===== config.mk =====
export PLATFORM = ihp-sg13g2
export DESIGN_NAME = mux_nway_arb
export DESIGN_NICKNAME = d
export VERILOG_FILES = /design/src/rtl/mux_nway_arb.sv
export SDC_FILE = /design/constraint.sdc
export NUM_CORES = 1
export LEC_CHECK = 0
export BUFFER_PORTS_ARGS = -buffer_cell sg13g2_buf_2
export CAP_MARGIN = 20
export CORE_MARGIN = 20
export CORE_UTILIZATION = 40
export DETAILED_ROUTE_END_ITERATION = 8
export PLACE_DENSITY = 0.72
export RECOVER_POWER = 50
export SLEW_MARGIN = 20
export SYNTH_ARGS = -nofsm -noshare
export SYNTH_HDL_FRONTEND = slang
export SYNTH_SLANG_ARGS = --single-unit

===== constraint.sdc =====
create_clock -name clk -period 3.16 [get_ports clk]
set_input_delay 0.316 -clock clk [delete_from_list [all_inputs] [get_ports clk]]
set_output_delay 0.316 -clock clk [all_outputs]
set_load 0.02 [all_outputs]

===== src/rtl/mux_nway_arb.sv =====
// N-channel registered multiplexer with valid/ready handshakes.
// Selects by external index (mode=0) or round-robin across requesters (mode=1).
module mux_nway_arb #(
  parameter int unsigned NUM_CH = 4,
  parameter int unsigned WIDTH  = 16,
  parameter int unsigned SEL_W  = 2
) (
  input  logic                    clk,
  input  logic                    rst_n,
  input  logic [NUM_CH-1:0]       in_valid,
  input  logic [NUM_CH*WIDTH-1:0] in_data,
  output logic [NUM_CH-1:0]       in_ready,
  input  logic                    mode,
  input  logic [SEL_W-1:0]        sel,
  output logic                    out_valid,
  output logic [WIDTH-1:0]        out_data,
  output logic [SEL_W-1:0]        out_ch,
  input  logic                    out_ready
);

  localparam int unsigned IDX_W = SEL_W + 1;

  logic             out_valid_q, out_valid_d;
  logic [WIDTH-1:0] out_data_q,  out_data_d;
  logic [SEL_W-1:0] out_ch_q,    out_ch_d;
  logic [SEL_W-1:0] rr_ptr_q,    rr_ptr_d;

  logic             load_en;
  logic             grant_vld;
  logic [SEL_W-1:0] grant_idx;
  logic [IDX_W-1:0] scan_idx;
  logic [WIDTH-1:0] grant_data;
  logic             xfer;

  // Grant selection: fixed index or first requester at/after rr_ptr (mod NUM_CH).
  always_comb begin
    grant_vld = 1'b0;
    grant_idx = '0;
    scan_idx  = '0;
    if (!mode) begin
      for (int c = 0; c < int'(NUM_CH); c++) begin
        if (sel == SEL_W'(c) && in_valid[c]) begin
          grant_vld = 1'b1;
          grant_idx = SEL_W'(c);
        end
      end
    end else begin
      for (int k = 0; k < int'(NUM_CH); k++) begin
        scan_idx = {1'b0, rr_ptr_q} + IDX_W'(k);
        if (scan_idx >= IDX_W'(NUM_CH)) scan_idx = scan_idx - IDX_W'(NUM_CH);
        for (int c = 0; c < int'(NUM_CH); c++) begin
          if (!grant_vld && scan_idx == IDX_W'(c) && in_valid[c]) begin
            grant_vld = 1'b1;
            grant_idx = SEL_W'(c);
          end
        end
      end
    end
  end

  // Handshake, data mux and next-state of the output stage.
  always_comb begin
    load_en     = !out_valid_q || out_ready;
    xfer        = rst_n && load_en && grant_vld;
    in_ready    = '0;
    grant_data  = '0;
    out_valid_d = out_valid_q;
    out_data_d  = out_data_q;
    out_ch_d    = out_ch_q;
    rr_ptr_d    = rr_ptr_q;
    for (int c = 0; c < int'(NUM_CH); c++) begin
      if (grant_idx == SEL_W'(c)) begin
        grant_data  = in_data[c*WIDTH +: WIDTH];
        in_ready[c] = xfer;
      end
    end
    if (load_en) out_valid_d = xfer;
    if (xfer) begin
      out_data_d = grant_data;
      out_ch_d   = grant_idx;
      if (mode) rr_ptr_d = (grant_idx == SEL_W'(NUM_CH - 1)) ? '0 : grant_idx + SEL_W'(1);
    end
  end

  always_ff @(posedge clk) begin
    if (!rst_n) begin
      out_valid_q <= 1'b0;
      out_data_q  <= '0;
      out_ch_q    <= '0;
      rr_ptr_q    <= '0;
    end else begin
      out_valid_q <= out_valid_d;
      out_data_q  <= out_data_d;
      out_ch_q    <= out_ch_d;
      rr_ptr_q    <= rr_ptr_d;
    end
  end

  assign out_valid = out_valid_q;
  assign out_data  = out_data_q;
  assign out_ch    = out_ch_q;

endmodule


===== ihp-sg13g2_excerpts/config.mk =====
# From ihp-sg13g2/config.mk (excerpt)
# A value set with ?= is a default, which the design's own settings replace.
export DONT_USE_CELLS += \
sg13g2_lgcp_1 \
sg13g2_sighold \
sg13g2_slgcp_1 \
sg13g2_dfrbp_2
export MIN_ROUTING_LAYER    ?= Metal2
export MAX_ROUTING_LAYER    ?= Metal5

===== ihp-sg13g2_excerpts/tech.lef =====
# From ihp-sg13g2/lef/sg13g2_tech.lef (excerpt)
LAYER Metal2
  TYPE ROUTING ;
  DIRECTION VERTICAL ;
  PITCH 0.48 ;
  WIDTH 0.20 ;
END Metal2
LAYER Metal3
  TYPE ROUTING ;
  DIRECTION HORIZONTAL ;
  PITCH 0.42 ;
  WIDTH 0.20 ;
END Metal3
LAYER Metal4
  TYPE ROUTING ;
  DIRECTION VERTICAL ;
  PITCH 0.48 ;
  WIDTH 0.20 ;
END Metal4
LAYER Metal5
  TYPE ROUTING ;
  DIRECTION HORIZONTAL ;
  PITCH 0.42 ;
  WIDTH 0.20 ;
END Metal5
# From ihp-sg13g2/lef/sg13g2_stdcell.lef (excerpt)
SITE CoreSite
  CLASS CORE ;
  SIZE 0.48 BY 3.78 ;
END CoreSite

===== ihp-sg13g2_excerpts/setRC.tcl =====
# From ihp-sg13g2/setRC.tcl (excerpt)
# Resistance in kohm and capacitance in pF, per um of wire. Final timing uses extracted values instead.
set_layer_rc -layer Metal2 -resistance 2.53519E-03 -capacitance 1.69121E-04
set_layer_rc -layer Metal3 -resistance 1.54329E-03 -capacitance 1.82832E-04
set_layer_rc -layer Metal4 -resistance 6.31424E-04 -capacitance 1.66454E-04
set_layer_rc -layer Metal5 -resistance 6.84051E-04 -capacitance 8.57431E-05
set_wire_rc -signal -resistance 2.07259E-03 -capacitance 1.73072E-04
set_wire_rc -clock -resistance 2.48603E-03 -capacitance 1.44812E-04

===== ihp-sg13g2_excerpts/cells.lib =====
/* Parts of the Liberty data used for synthesis and timing (excerpt, values as in the source). It
   holds, for a selection of cell families, the type with the most instances after synthesis of run
   1. It also covers part of the worst setup path after synthesis of run 1. Delay tables are given
   for some arcs of that path, cut to the rows and columns near its slews and loads. Other cells,
   attributes and tables are omitted. */
/* ihp-sg13g2/lib/sg13g2_stdcell_typ_1p20V_25C.lib */
library (sg13g2_stdcell_typ_1p20V_25C) {
  delay_model : table_lookup;
  capacitive_load_unit (1,pf);
  leakage_power_unit : "1pW";
  time_unit : "1ns";
  voltage_unit : "1V";
  input_threshold_pct_fall : 50;
  input_threshold_pct_rise : 50;
  nom_temperature : 25;
  nom_voltage : 1.2;
  output_threshold_pct_fall : 50;
  output_threshold_pct_rise : 50;
  slew_lower_threshold_pct_fall : 20;
  slew_lower_threshold_pct_rise : 20;
  slew_upper_threshold_pct_fall : 80;
  slew_upper_threshold_pct_rise : 80;
  operating_conditions (sg13g2_stdcell_typ_1p20V_25C) {
    process : 1;
    temperature : 25;
    voltage : 1.2;
  }
  lu_table_template (TIMING_DELAY_7x7ds1) {
    variable_1 : input_net_transition;
    variable_2 : total_output_net_capacitance;
  }
  cell (sg13g2_and2_1) {
    area : 9.072;
    cell_leakage_power : 137.61;
    pin (X) {
      direction : "output";
      function : "(A*B)";
    }
    pin (A) {
      direction : "input";
      capacitance : 0.00254256;
      rise_capacitance : 0.00254437;
      fall_capacitance : 0.00254074;
    }
    pin (B) {
      direction : "input";
      capacitance : 0.00253612;
      rise_capacitance : 0.0025895;
      fall_capacitance : 0.00248274;
    }
  }
  cell (sg13g2_buf_8) {
    area : 23.5872;
    pin (X) {
      direction : "output";
      function : "A";
      timing () {
        related_pin : "A";
        timing_sense : positive_unate;
        timing_type : combinational;
        cell_rise (TIMING_DELAY_7x7ds1) {
          index_1 ("0.0186, 0.0966");
          index_2 ("0.001, 0.1872, 0.312");
          values ( \
            "0.0558704, 0.128711, 0.172578", \
            "0.0936785, 0.167695, 0.211413" \
          );
        }
      }
    }
    pin (A) {
      direction : "input";
      capacitance : 0.00856578;
      rise_capacitance : 0.00870885;
      fall_capacitance : 0.00842272;
    }
  }
  cell (sg13g2_dfrbpq_1) {
    area : 48.9888;
    cell_leakage_power : 510.516;
    pin (Q) {
      direction : "output";
      function : "IQ";
    }
    pin (CLK) {
      direction : "input";
      capacitance : 0.00276968;
      rise_capacitance : 0.00296935;
      fall_capacitance : 0.00253673;
    }
    pin (D) {
      direction : "input";
      capacitance : 0.00141962;
      rise_capacitance : 0.00140953;
      fall_capacitance : 0.00142972;
    }
    pin (RESET_B) {
      direction : "input";
      capacitance : 0.00508666;
      rise_capacitance : 0.00509659;
      fall_capacitance : 0.00507838;
    }
    ff (IQ,IQN) {
      clear : "RESET_B'";
      clocked_on : "CLK";
      next_state : "D";
    }
  }
  cell (sg13g2_inv_1) {
    area : 5.4432;
    pin (Y) {
      direction : "output";
      function : "!(A)";
      timing () {
        related_pin : "A";
        timing_sense : negative_unate;
        timing_type : combinational;
        cell_fall (TIMING_DELAY_7x7ds1) {
          index_1 ("0.0186, 0.0966");
          index_2 ("0.001, 0.0234");
          values ( \
            "0.0198838, 0.0721482", \
            "0.0396842, 0.11785" \
          );
        }
      }
    }
    pin (A) {
      direction : "input";
      capacitance : 0.00286745;
      rise_capacitance : 0.0029192;
      fall_capacitance : 0.00281571;
    }
  }
  cell (sg13g2_mux2_1) {
    area : 18.144;
    cell_leakage_power : 246.339;
    pin (X) {
      direction : "output";
      function : "(!S*A0)+(S*A1)";
    }
    pin (A0) {
      direction : "input";
      capacitance : 0.00278055;
      rise_capacitance : 0.00282301;
      fall_capacitance : 0.00273808;
    }
    pin (A1) {
      direction : "input";
      capacitance : 0.00288461;
      rise_capacitance : 0.0029269;
      fall_capacitance : 0.00284232;
    }
    pin (S) {
      direction : "input";
      capacitance : 0.00505031;
      rise_capacitance : 0.00509659;
      fall_capacitance : 0.00500403;
    }
  }
  cell (sg13g2_nand2b_1) {
    area : 9.072;
    pin (Y) {
      direction : "output";
      function : "!(!A_N*B)";
      timing () {
        related_pin : "B";
        timing_sense : negative_unate;
        timing_type : combinational;
        cell_fall (TIMING_DELAY_7x7ds1) {
          index_1 ("0.0186, 0.0966");
          index_2 ("0.001, 0.0234");
          values ( \
            "0.0378554, 0.132506", \
            "0.0611691, 0.167966" \
          );
        }
      }
    }
    pin (A_N) {
      direction : "input";
      capacitance : 0.00224218;
      rise_capacitance : 0.0022721;
      fall_capacitance : 0.00221226;
    }
    pin (B) {
      direction : "input";
      capacitance : 0.00302537;
      rise_capacitance : 0.00314371;
      fall_capacitance : 0.00290704;
    }
  }
  cell (sg13g2_o21ai_1) {
    area : 9.072;
    cell_leakage_power : 126.64;
    pin (Y) {
      direction : "output";
      function : "!((A1+A2)*B1)";
      timing () {
        related_pin : "A2";
        timing_sense : negative_unate;
        timing_type : combinational;
        cell_fall (TIMING_DELAY_7x7ds1) {
          index_1 ("0.0186, 0.0966, 0.174, 0.3294");
          index_2 ("0.001, 0.0234");
          values ( \
            "0.0393224, 0.133673", \
            "0.0625656, 0.168741", \
            "0.0752713, 0.197652", \
            "0.0903018, 0.244209" \
          );
        }
      }
    }
    pin (A1) {
      direction : "input";
      capacitance : 0.00337155;
      rise_capacitance : 0.00346418;
      fall_capacitance : 0.00327892;
    }
    pin (A2) {
      direction : "input";
      capacitance : 0.0033406;
      rise_capacitance : 0.00352754;
      fall_capacitance : 0.00315366;
    }
    pin (B1) {
      direction : "input";
      capacitance : 0.00320963;
      rise_capacitance : 0.00329962;
      fall_capacitance : 0.00311964;
    }
  }
}

* The excerpt's cells in the synthesized netlist of run 1
** Instances and area
- dfrbpq_1 :: number 21, area of all instances 1028.8 um^2
- and2_1 :: number 20, area of all instances 181.4 um^2
- mux2_1 :: number 18, area of all instances 326.6 um^2
- o21ai_1 :: number 9, area of all instances 81.6 um^2
- nand2b_1 :: number 5, area of all instances 45.4 um^2
- inv_1 :: number 5, area of all instances 27.2 um^2
- buf_8 :: number 1, area of all instances 23.6 um^2
- types not in the excerpt (20) :: number 57, area of all instances 1075.9 um^2
- all cells :: number 136, area of all instances 2790.5 um^2

* Worst setup path after synthesis of run 1, arc by arc
Ideal clock, no wire load.
** Launch
- Kind :: input-to-output
- Arrival at the input port :: 0.3160 ns
** Arc by arc
- nand2b_1 :: arc B to Y, edge in and out rise to fall, input transition 0.0000 ns, fanout 1, load capacitance 0.0029 pF, cell delay 0.0402 ns, output arrival 0.3562 ns
- a221oi_1 :: arc B1 to Y, edge in and out fall to rise, input transition 0.0346 ns, fanout 1, load capacitance 0.0035 pF, cell delay 0.1236 ns, output arrival 0.4798 ns
- o21ai_1 :: arc A2 to Y, edge in and out rise to fall, input transition 0.1160 ns, fanout 1, load capacitance 0.0033 pF, cell delay 0.0770 ns, output arrival 0.5568 ns
- o21ai_1 :: arc A1 to Y, edge in and out fall to rise, input transition 0.0422 ns, fanout 1, load capacitance 0.0039 pF, cell delay 0.0956 ns, output arrival 0.6524 ns
- buf_4 :: arc A to X, edge in and out rise to rise, input transition 0.0765 ns, fanout 4, load capacitance 0.0457 pF, cell delay 0.1387 ns, output arrival 0.7912 ns
- buf_8 :: arc A to X, edge in and out rise to rise, input transition 0.0631 ns, fanout 10, load capacitance 0.0413 pF, cell delay 0.0934 ns, output arrival 0.8845 ns
- inv_1 :: arc A to Y, edge in and out rise to fall, input transition 0.0357 ns, fanout 2, load capacitance 0.0061 pF, cell delay 0.0375 ns, output arrival 0.9220 ns
- nor3_1 :: arc A to Y, edge in and out fall to rise, input transition 0.0283 ns, fanout 1, load capacitance 0.0200 pF, cell delay 0.2488 ns, output arrival 1.1708 ns
** End of the path
- Data arrival time :: 1.1708 ns
- Required time :: 2.8440 ns
- Setup slack :: 1.6732 ns

==> flow_metrics.py, run 1 <==
metrics = {
    "cells_and_area": {
        "nFillCells": 368,
        "final_util": 0.568,
        "instances_no_fill": 258,
        "final_nets": 331,
        "drive_gt1_frac": 0.322,
        "antenna_cells": 0,
        "area_delta_synth_final_pct": 34.1,
    },
    "synthesis": {
        "synthSimpleGateAreaFrac": 0.151,
        "synth_comb_area_leader": "multiplexers",
        "ys_types": 27,
        "yosys_most_used_dff": "dfrbpq_1",
        "ys_top_cells_by_count": "dfrbpq_1 (21), and2_1 (20), mux2_1 (18)",
        "synth_most_common_cell": "dfrbpq_1",
        "ys_seq_area_frac": 0.369,
        "avgSynthCellArea_um2": 20.5,
        "synth_top_area_frac": 0.369,
        "postSynthCellCount": 136,
        "synth_compound_area_frac": 0.0611,
        "synth-xor-area-share": 0.00520,
        "synth_top_cell_by_area": "dfrbpq_1",
        "muxShareOfSynthArea": 0.336,
        "syn_area_mm2": 0.00279,
        "synth_seq_cells": 21,
        "synth_warnings": 1,
        "synth.area.top_cells": "dfrbpq_1 (37%), mux4_1 (22%), mux2_1 (12%)",
    },
    "clocking": {
        "htreeDepth": 2,
        "cts_buffer_depth": 2,
        "cts_tree": "done",
        "worstSkewPairLatency_ns": 0.19,
        "root_buffer": "buf_4",
        "postCtsSetupBuffers": 0,
        "post_cts_resized": 0,
        "path_clk_slew_ns": 0.05,
        "cts_hold_buf": 0,
        "cts_made_buffers": 5,
        "cts.sinks": 21,
    },
    "power_and_ir_drop": {
        "pwr-share-comb": 0.287,
        "clkPwrFrac": 0.163,
        "p_seq_frac": 0.550,
        "p_leak_nw": 200,
        "p_switching_mw": 0.172,
        "max-vdd-ir-drop_v": 0.00234,
        "power_density_mw_per_mm2": 204,
        "swShare": 0.226,
        "power_mw": 0.763,
        "power.internal_mw": 0.591,
    },
    "global_routing": {
        "overflow": 0,
        "grt_max_degree": 9,
        "grtUsageTotal": 0.0619,
        "antenna_found_initial": 0,
        "grt_pass1_vias": 1450,
        "grt_pass1_wl_um": 10200,
    },
    "floorplanning": {
        "die-area_mm2": 0.0153,
        "io_pins": 97,
        "rows": 21,
        "core-area_mm2": 0.00659,
        "initial_core_util": 0.423,
        "die_h_um": 124,
        "die-width_um": 124,
        "taps": 0,
    },
    "critical_path": {
        "critical_path_arrival_ns": 1.69,
        "cp-start-kind": "flip-flop",
        "worstPathMaxFanout": 8,
        "crit_type": "flip-flop to output pin",
        "worstPathRequired_ns": 2.84,
        "end_kind": "output pin",
    },
    "place": {
        "gp_congestion": 0.617,
        "io_buffer_count": 96,
        "dp_cells": 250,
        "dpl.hpwl_um": 5990,
    },
    "flow_run": {
        "cap_viol_max_count": 0,
    },
    "routing": {
        "metal3_length_um": 3310,
        "vias": 1346,
        "first_pass_iters": 4,
        "avgViaCountPerCell": 5.22,
        "metal4WireLength_um": 35,
        "wl_per_cell_um": 26.9,
        "wirelength_um": 6940,
        "antenna_left": 0,
        "drt_iter0_drc": 48,
        "drc": 0,
        "wl_metal2_um": 3600,
    },
    "timing": {
        "rsz0062_at_grt": "no",
        "clock.fmax_mhz": 498,
        "fin_crit_ns": 2.01,
        "hold_viol_final": 0,
        "holdWs_ns": 0.315,
        "finalMaxSlewViolations": 0,
        "tightest_slew_ns": 0.426,
        "fin_setup_tns_ns": 0,
        "finalSetupViolCount": 0,
        "finalCritPeriodShare": 0.636,
        "drv_fanout": 0,
        "slew_headroom": 0.830,
        "clock_skew_ns": 0.00440,
    },
    "min_path": {
        "hold_path_class": "flip-flop to flip-flop",
    },
    "outcome": {
        "status": "finished, final reports clean",
    },
}
-- worst max-delay path: stages, from the launching register on --
cell and delay (ns):
dfrbpq_1 0.25, nand2b_1 0.11, a221oi_1 0.14, o21ai_1 0.09
o21ai_1 0.36, buf_1 0.33, nor3_1 0.10, buf_2 0.12
-- cells in the final DEF (no fill, tap or decap) --
master    instances
dfrbpq_1         21
nor4_2            1
or2_2             1
nand3_1           1
and3_1            2
a21o_1            1
buf_4             5
xnor2_1           1
nand2_1           5
mux4_1           16
buf_2            76
nor2_1            5
a221oi_1          2
a21oi_1           4
inv_1             8
buf_1            29
nor2b_1           2
o21ai_1           9
tiehi            21
a22oi_1           1
nor4_1            1
mux2_1           18
and2_1           20
nand2b_1          5
nor3_1            3
-- logic make-up (layout without fill, tap and decap cells) --
kind of cell           after synthesis  after routing
buffers and inverters               16            118
AND/OR/NAND/NOR                     46             46
XOR/XNOR                             1              1
flip-flops                          21             21
AO/OA/AOI/OAI                       17             17
multiplexers                        34             34
other                                1             21
-- registers in the layout (all words and copies together) (netlist names) --
| name | count |
|---|---|
| out_valid | 1 |
| out_ch | 2 |
| rr_ptr_q | 2 |
| out_data | 16 |
-- power groups by stage --
stage	Clock (mW)	Combinational, mW	Sequential [mW]
2_1_floorplan	0	0.141	0.442
3_3_place_gp	0	0.225	0.424
3_5_place_dp	0	0.227	0.425
4_1_cts	0.128	0.228	0.421
5_1_grt	0.137	0.235	0.423
6_report	0.124	0.219	0.420
-- layer usage --
layer	GRT usage	vias to the layer above	share of wire
Metal3	0.107	12	0.48
Metal1	-	750	-
Metal2	0.145	584	0.52
Metal4	0	0	0.0050
Metal5	0	-	0
-- final cells by class --
type                    count  area (µm²)  area share
multi-input cells          98        1540       0.413
inverters                   5        27.2     0.00727
clock inverters             3        16.3     0.00436
flip-flops and latches     21        1030       0.275
tie cells                  21         152      0.0407
clock buffers               5        72.6      0.0194
repair buffers            105         900       0.241
-- stage by stage --
| stage | worst slack (ns) | instance area (µm²) |
|---|---|---|
| 2_1_floorplan | 1.67 | 2940 |
| 3_3_place_gp | 1.30 | 3690 |
| 3_5_place_dp | 1.23 | 3690 |
| 4_1_cts | 1.16 | 3780 |
| 5_1_grt | 1.01 | 3740 |
| 6_report | 1.15 | 3740 |
-- final timing paths --
kind | start | end | slack [ns] | cells after the start
max | rr_ptr_q[0] | in_ready[3] | 1.15 | 7
min | out_valid | out_valid | 0.32 | 2
min reg2reg | out_valid | out_valid | 0.32 | 2
max reg2reg | rr_ptr_q[0] | out_data[14] | 1.36 | 7
No activity file was read; power rests on OpenSTA's default activity.
==> run 2: changes to the inputs <==
- ABC_AREA: default -> 1
- PLACE_DENSITY: 0.72 -> 0.69
- clock period: 3.16 -> 2.1 ns (I/O delays scaled with it)
==> flow_metrics.py, run 2 <==
metrics = {
    "timing": {
        "slew_headroom": 0.903,
        "clock_skew_ns": 0.00276,
        "finalMaxSlewViolations": 0,
        "hold_viol_final": 0,
        "holdWs_ns": 0.201,
        "fin_ws_ns": 0.161,
        "clock.fmax_mhz": 516,
        "rsz0062_at_grt": "yes",
        "finalSetupViolCount": 0,
        "finalCritPeriodShare": 0.924,
        "tightest_slew_ns": 0.243,
        "fin_setup_tns_ns": 0,
        "fin_crit_ns": 1.94,
        "drv_fanout": 0,
    },
    "cells_and_area": {
        "area_delta_synth_final_pct": 37.0,
        "nFillCells": 494,
        "largest_reg_flops": 16,
        "drive_gt1_frac": 0.245,
        "final_util": 0.571,
        "final_nets": 497,
        "antenna_cells": 0,
        "finalInstanceArea_mm2": 0.00446,
        "instances_no_fill": 424,
        "layout_common_cells": "buf_2 (81), nand3_1 (57), nor2b_1 (40)",
        "final_common_cell": "buf_2",
    },
    "critical_path": {
        "r2r_start": "rr_ptr_q[0]",
        "crit_type": "flip-flop to output pin",
        "cp_slowest_cell": "dfrbpq_2",
        "r2r-end": "out_data[15]",
        "path_delay_family": "simple AND/OR/NAND/NOR gates",
        "cp_slowest_stage_delay_ns": 0.22,
        "rr_worst_depth": 15,
        "reg2reg_slack_ns": 0.17,
        "worstSetupPathDepth": 13,
        "end_kind": "output pin",
        "worstPathMaxFanout": 7,
        "worstSetupStartpoint": "rr_ptr_q[0]",
        "cp_cell_sequence": "inv_2 > nand2_2 > nor2b_1 > nor2_2 > nand4_1 > nor3_2 > nand4_1 > nand2_1 > nand2_2 > buf_8 > nand2_2 > nor2_1 > buf_2",
        "crit_path_end": "in_ready[0]",
        "timing.critical_path.buf_inv": 3,
        "cp-start-kind": "flip-flop",
        "critical_path_arrival_ns": 1.73,
        "cp_common_cell": "nand2_2",
        "worstPathRequired_ns": 1.89,
    },
    "floorplanning": {
        "core-area_mm2": 0.00780,
        "initial_core_util": 0.417,
        "die_h_um": 130,
        "taps": 0,
        "die-area_mm2": 0.0170,
        "io_pins": 97,
        "rows": 23,
        "die-width_um": 130,
    },
    "synthesis": {
        "synthSimpleGateAreaFrac": 0.502,
        "muxShareOfSynthArea": 0,
        "synth_seq_cells": 21,
        "synth.area.top_cells": "dfrbpq_1 (32%), nand3_1 (16%), nor2b_1 (11%)",
        "avgSynthCellArea_um2": 11.3,
        "syn_area_mm2": 0.00326,
        "synth_compound_area_frac": 0.0959,
        "synth_top_area_frac": 0.316,
        "synth_most_common_cell": "nand3_1",
        "ys_seq_area_frac": 0.316,
        "synth_top_cell_by_area": "dfrbpq_1",
        "postSynthCellCount": 287,
        "yosys_most_used_dff": "dfrbpq_1",
        "ys_types": 25,
        "ys_top_cells_by_count": "nand3_1 (57), nand2_1 (40), nor2b_1 (40)",
        "synth_comb_area_leader": "simple AND/OR/NAND/NOR gates",
        "synth_warnings": 1,
        "synth-xor-area-share": 0,
    },
    "flow_run": {
        "cap_viol_max_count": 0,
    },
    "clocking": {
        "path_clk_slew_ns": 0.04,
        "root_buffer": "buf_4",
        "cts_tree": "done",
        "cts_made_buffers": 5,
        "cts_hold_buf": 0,
        "htreeDepth": 2,
        "cts_buffer_depth": 2,
        "worstSkewPairLatency_ns": 0.19,
        "cts.sinks": 21,
    },
    "global_routing": {
        "antenna_found_initial": 0,
        "grt_pass1_vias": 2281,
        "overflow": 0,
        "grtUsageTotal": 0.0770,
        "grt_pass1_wl_um": 14600,
        "grt_max_degree": 9,
    },
    "place": {
        "dp_cells": 413,
        "dp_slack_ns": 0.173,
        "gp_congestion": 0.607,
        "dpl.hpwl_um": 7960,
        "placed_area_mm2": 0.00433,
        "io_buffer_count": 96,
    },
    "power_and_ir_drop": {
        "power_density_mw_per_mm2": 255,
        "max-vdd-ir-drop_v": 0.00324,
        "p_leak_nw": 223,
        "power_mw": 1.14,
    },
    "routing": {
        "wl_metal2_um": 5300,
        "avgViaCountPerCell": 5.21,
        "metal3_length_um": 3870,
        "antenna_left": 0,
        "drc": 0,
        "first_pass_iters": 4,
        "wl_per_cell_um": 22.3,
        "wirelength_um": 9470,
        "vias": 2211,
        "metal4WireLength_um": 302,
        "drt_iter0_drc": 140,
    },
    "min_path": {
        "hold_path_class": "input pin to flip-flop",
        "worstHoldStart": "rst_n",
    },
    "outcome": {
        "status": "finished, final reports clean",
    },
}
[run 2: changes by cell type after synthesis, moves of 18 or more]
cell	delta
and2_1	-19
inv_1	+22
mux2_1	-18
nand2_1	+35
nand3_1	+56
nor2_1	+27
nor2b_1	+38
[run 2: cell type report]
class,count,area (µm²),share of cell area
tie cells,21,152,0.0342
inverters,28,154,0.0346
clock inverters,3,16.3,0.00366
multi-input cells,225,1960,0.441
repair buffers,121,1070,0.239
flip-flops and latches,21,1030,0.232
clock buffers,5,72.6,0.0163
[run 2: metal layers]
| layer | track usage | vias up | share of wire |
|---|---|---|---|
| Metal5 | 0 | - | 0 |
| Metal2 | 0.204 | 945 | 0.56 |
| Metal4 | 0 | 0 | 0.032 |
| Metal3 | 0.115 | 57 | 0.41 |
| Metal1 | - | 1209 | - |
[run 2: report_power, final]
group	internal, mW	switching [mW]	total [mW]
Sequential	0.588	0.0131	0.601
Combinational	0.150	0.195	0.345
Clock	0.0921	0.0975	0.190
[run 2: worst min path at each step]
stage             endpoint  slack (ns)  depth (start not counted)
2_1_floorplan    out_ch[0]        0.34                          2
3_3_place_gp     out_ch[0]        0.30                          2
3_5_place_dp     out_ch[0]        0.30                          2
4_1_cts        rr_ptr_q[1]        0.19                          3
5_1_grt        rr_ptr_q[1]        0.20                          3
6_report       rr_ptr_q[1]        0.20                          3
[run 2: tightest hold or removal path, delay by kind of cell]
kind / cells / cell delay (ns)
buffers and inverters: 1 / 0.07
AOI/OAI and AO/OA: 1 / 0.05
and+or+nand+nor: 1 / 0.03
[run 2: kinds of logic (layout without fill, tap and decap cells)]
family          after synthesis  after routing
buf+inv                      40            157
compound gates               34             34
simple gates                191            191
flops                        21             21
other cells                   1             21
[run 2: timing repair]
action,4_1_cts,5_1_grt
setup buffers,0,3
pin swaps,0,2
endpoints found under the setup margin,1,12
gates resized for setup,1,11
==> run 3: changes to the inputs <==
- CORE_UTILIZATION: 40 -> 35
- PLACE_DENSITY: 0.69 -> default
- PLACE_DENSITY_LB_ADDON: default -> 0.15
==> flow_metrics.py, run 3 (synthesis results as in run 2) <==
metrics = {
    "min_path": {
        "hold_path_class": "input pin to flip-flop",
        "holdPathEnd": "rr_ptr_q[1]",
        "worstHoldStart": "rst_n",
        "min_path_cells": 3,
    },
    "routing": {
        "vias": 2231,
        "wirelength_um": 9930,
        "antenna_left": 0,
        "drt_iter0_drc": 134,
        "avgViaCountPerCell": 5.21,
        "wl_per_cell_um": 23.2,
        "drc": 0,
        "first_pass_iters": 4,
    },
    "critical_path": {
        "r2r-end": "out_data[7]",
        "cp-start-kind": "flip-flop",
        "critical_path_arrival_ns": 1.76,
        "rr_worst_depth": 17,
        "cp_slowest_stage_delay_ns": 0.21,
        "r2r_start": "rr_ptr_q[0]",
        "worstPathRequired_ns": 1.89,
        "crit_type": "flip-flop to output pin",
        "cp_cell_sequence": "buf_1 > nand3_1 > nand2_1 > nor2_2 > nand4_1 > buf_1 > nor4_2 > nor2_1 > nand2_1 > nand2_1 > buf_1 > nor2_1 > buf_2",
        "end_kind": "output pin",
        "worstPathMaxFanout": 5,
        "cp_slowest_cell": "dfrbpq_2",
        "reg2reg_slack_ns": 0.20,
    },
    "clocking": {
        "cts.sinks": 21,
        "cts_buffer_depth": 2,
        "cts_hold_buf": 0,
        "cts_tree": "done",
        "path_clk_slew_ns": 0.05,
        "root_buffer": "buf_4",
        "worstSkewPairLatency_ns": 0.19,
        "cts_made_buffers": 5,
        "htreeDepth": 2,
    },
    "cells_and_area": {
        "regArea_mm2": 0.00103,
        "layout_common_cells": "buf_2 (80), nand3_1 (57), buf_1 (42)",
        "final_common_cell": "buf_2",
        "instances_no_fill": 428,
        "largest_reg_flops": 16,
        "area_delta_synth_final_pct": 37.9,
        "nFillCells": 570,
        "antenna_cells": 0,
        "final_nets": 501,
        "drive_gt1_frac": 0.243,
        "multi_input_area_mm2": 0.00198,
    },
    "place": {
        "dp_cells": 411,
        "gp_congestion": 0.602,
        "dpl.hpwl_um": 8340,
        "dp_slack_ns": 0.162,
        "io_buffer_count": 96,
    },
    "floorplanning": {
        "initial_core_util": 0.374,
        "rows": 24,
        "taps": 0,
        "die-width_um": 136,
        "core-area_mm2": 0.00871,
        "io_pins": 97,
        "die_h_um": 136,
        "die-area_mm2": 0.0186,
    },
    "timing": {
        "finalSetupViolCount": 0,
        "slew_headroom": 0.889,
        "finalMaxSlewViolations": 0,
        "tightest_slew_ns": 0.279,
        "fin_ws_ns": 0.132,
        "fin_crit_ns": 1.97,
        "fin_setup_tns_ns": 0,
        "finalCritPeriodShare": 0.937,
        "clock.fmax_mhz": 508,
        "drv_fanout": 0,
        "holdWs_ns": 0.200,
        "hold_viol_final": 0,
        "clock_skew_ns": 0.00333,
    },
    "power_and_ir_drop": {
        "p_leak_nw": 276,
        "pwr-share-comb": 0.304,
        "p_seq_frac": 0.529,
        "power.internal_mw": 0.830,
        "max-vdd-ir-drop_v": 0.00307,
        "clkPwrFrac": 0.167,
        "power_mw": 1.14,
        "swShare": 0.271,
        "p_switching_mw": 0.308,
        "power_density_mw_per_mm2": 254,
    },
    "global_routing": {
        "grt_pass1_wl_um": 14400,
        "grt_pass1_vias": 2245,
        "grt_max_degree": 9,
        "antenna_found_initial": 0,
        "overflow": 0,
        "grtUsageTotal": 0.0711,
    },
    "flow_run": {
        "cap_viol_max_count": 0,
    },
    "outcome": {
        "status": "finished, final reports clean",
    },
}
[run 3: changes by cell type in the layout (fill, tap and decap cells not counted), sizes merged]
cell	change
buf	+4
[run 3: worst max path at each step]
| stage | end | cells past startpoint | startpoint |
|---|---|---|---|
| final | in_ready[3] | 13 | rr_ptr_q[0] |
| after global routing | in_ready[0] | 13 | rr_ptr_q[0] |
| after CTS | in_ready[0] | 13 | rr_ptr_q[0] |
| after detailed placement | out_data[2] | 15 | rr_ptr_q[0] |
| after global placement | out_data[8] | 15 | in_valid[3] |
| after floorplan | in_ready[2] | 10 | rr_ptr_q[0] |
[run 3: cell type report]
type                       count  share of cell area
timing repair buffer         125               0.241
clock inverter                 3             0.00364
inverter                      28              0.0344
sequential                    21               0.230
tie                           21              0.0340
multi-input combinational    225               0.441
clock buffer                   5              0.0162
[run 3: metal layers]
metal   up-vias  routed length, µm  part of all wire  GRT usage
Metal1     1211                  -                 -          -
Metal2      959               5450              0.55      0.178
Metal3       61               4260              0.43      0.114
Metal4        0                215             0.022          0
Metal5        -                  0                 0          0
[run 3: power by group through the flow]
stage,clock network [mW],logic (mW),registers (mW)
3_5_place_dp,0,0.336,0.609
4_1_cts,0.194,0.338,0.602
3_3_place_gp,0,0.332,0.608
5_1_grt,0.209,0.383,0.604
6_report,0.190,0.346,0.602
2_1_floorplan,0,0.187,0.626
[run 3: repair_timing]
item                                    in CTS  in global routing
endpoints found under the setup margin       2                 15
setup buffers                                0                  9
hold endpoints to repair                     0                  0
resized for setup                            1                 12
pin swaps                                    0                  2
[run 3: through the flow]
step / area (µm²) / utilization
floorplan: 3400 / -
global placement: 4310 / 0.495
detailed placement: 4310 / 0.495
CTS: 4400 / 0.505
global route: 4490 / 0.515
finish: 4490 / 0.515
[run 3: critical path: cells and delay by family, from the launching register on]
kind	cells	cell delay, ns
buffers and inverters	4	0.47
flip-flops	1	0.21
AND/OR/NAND/NOR	9	0.89
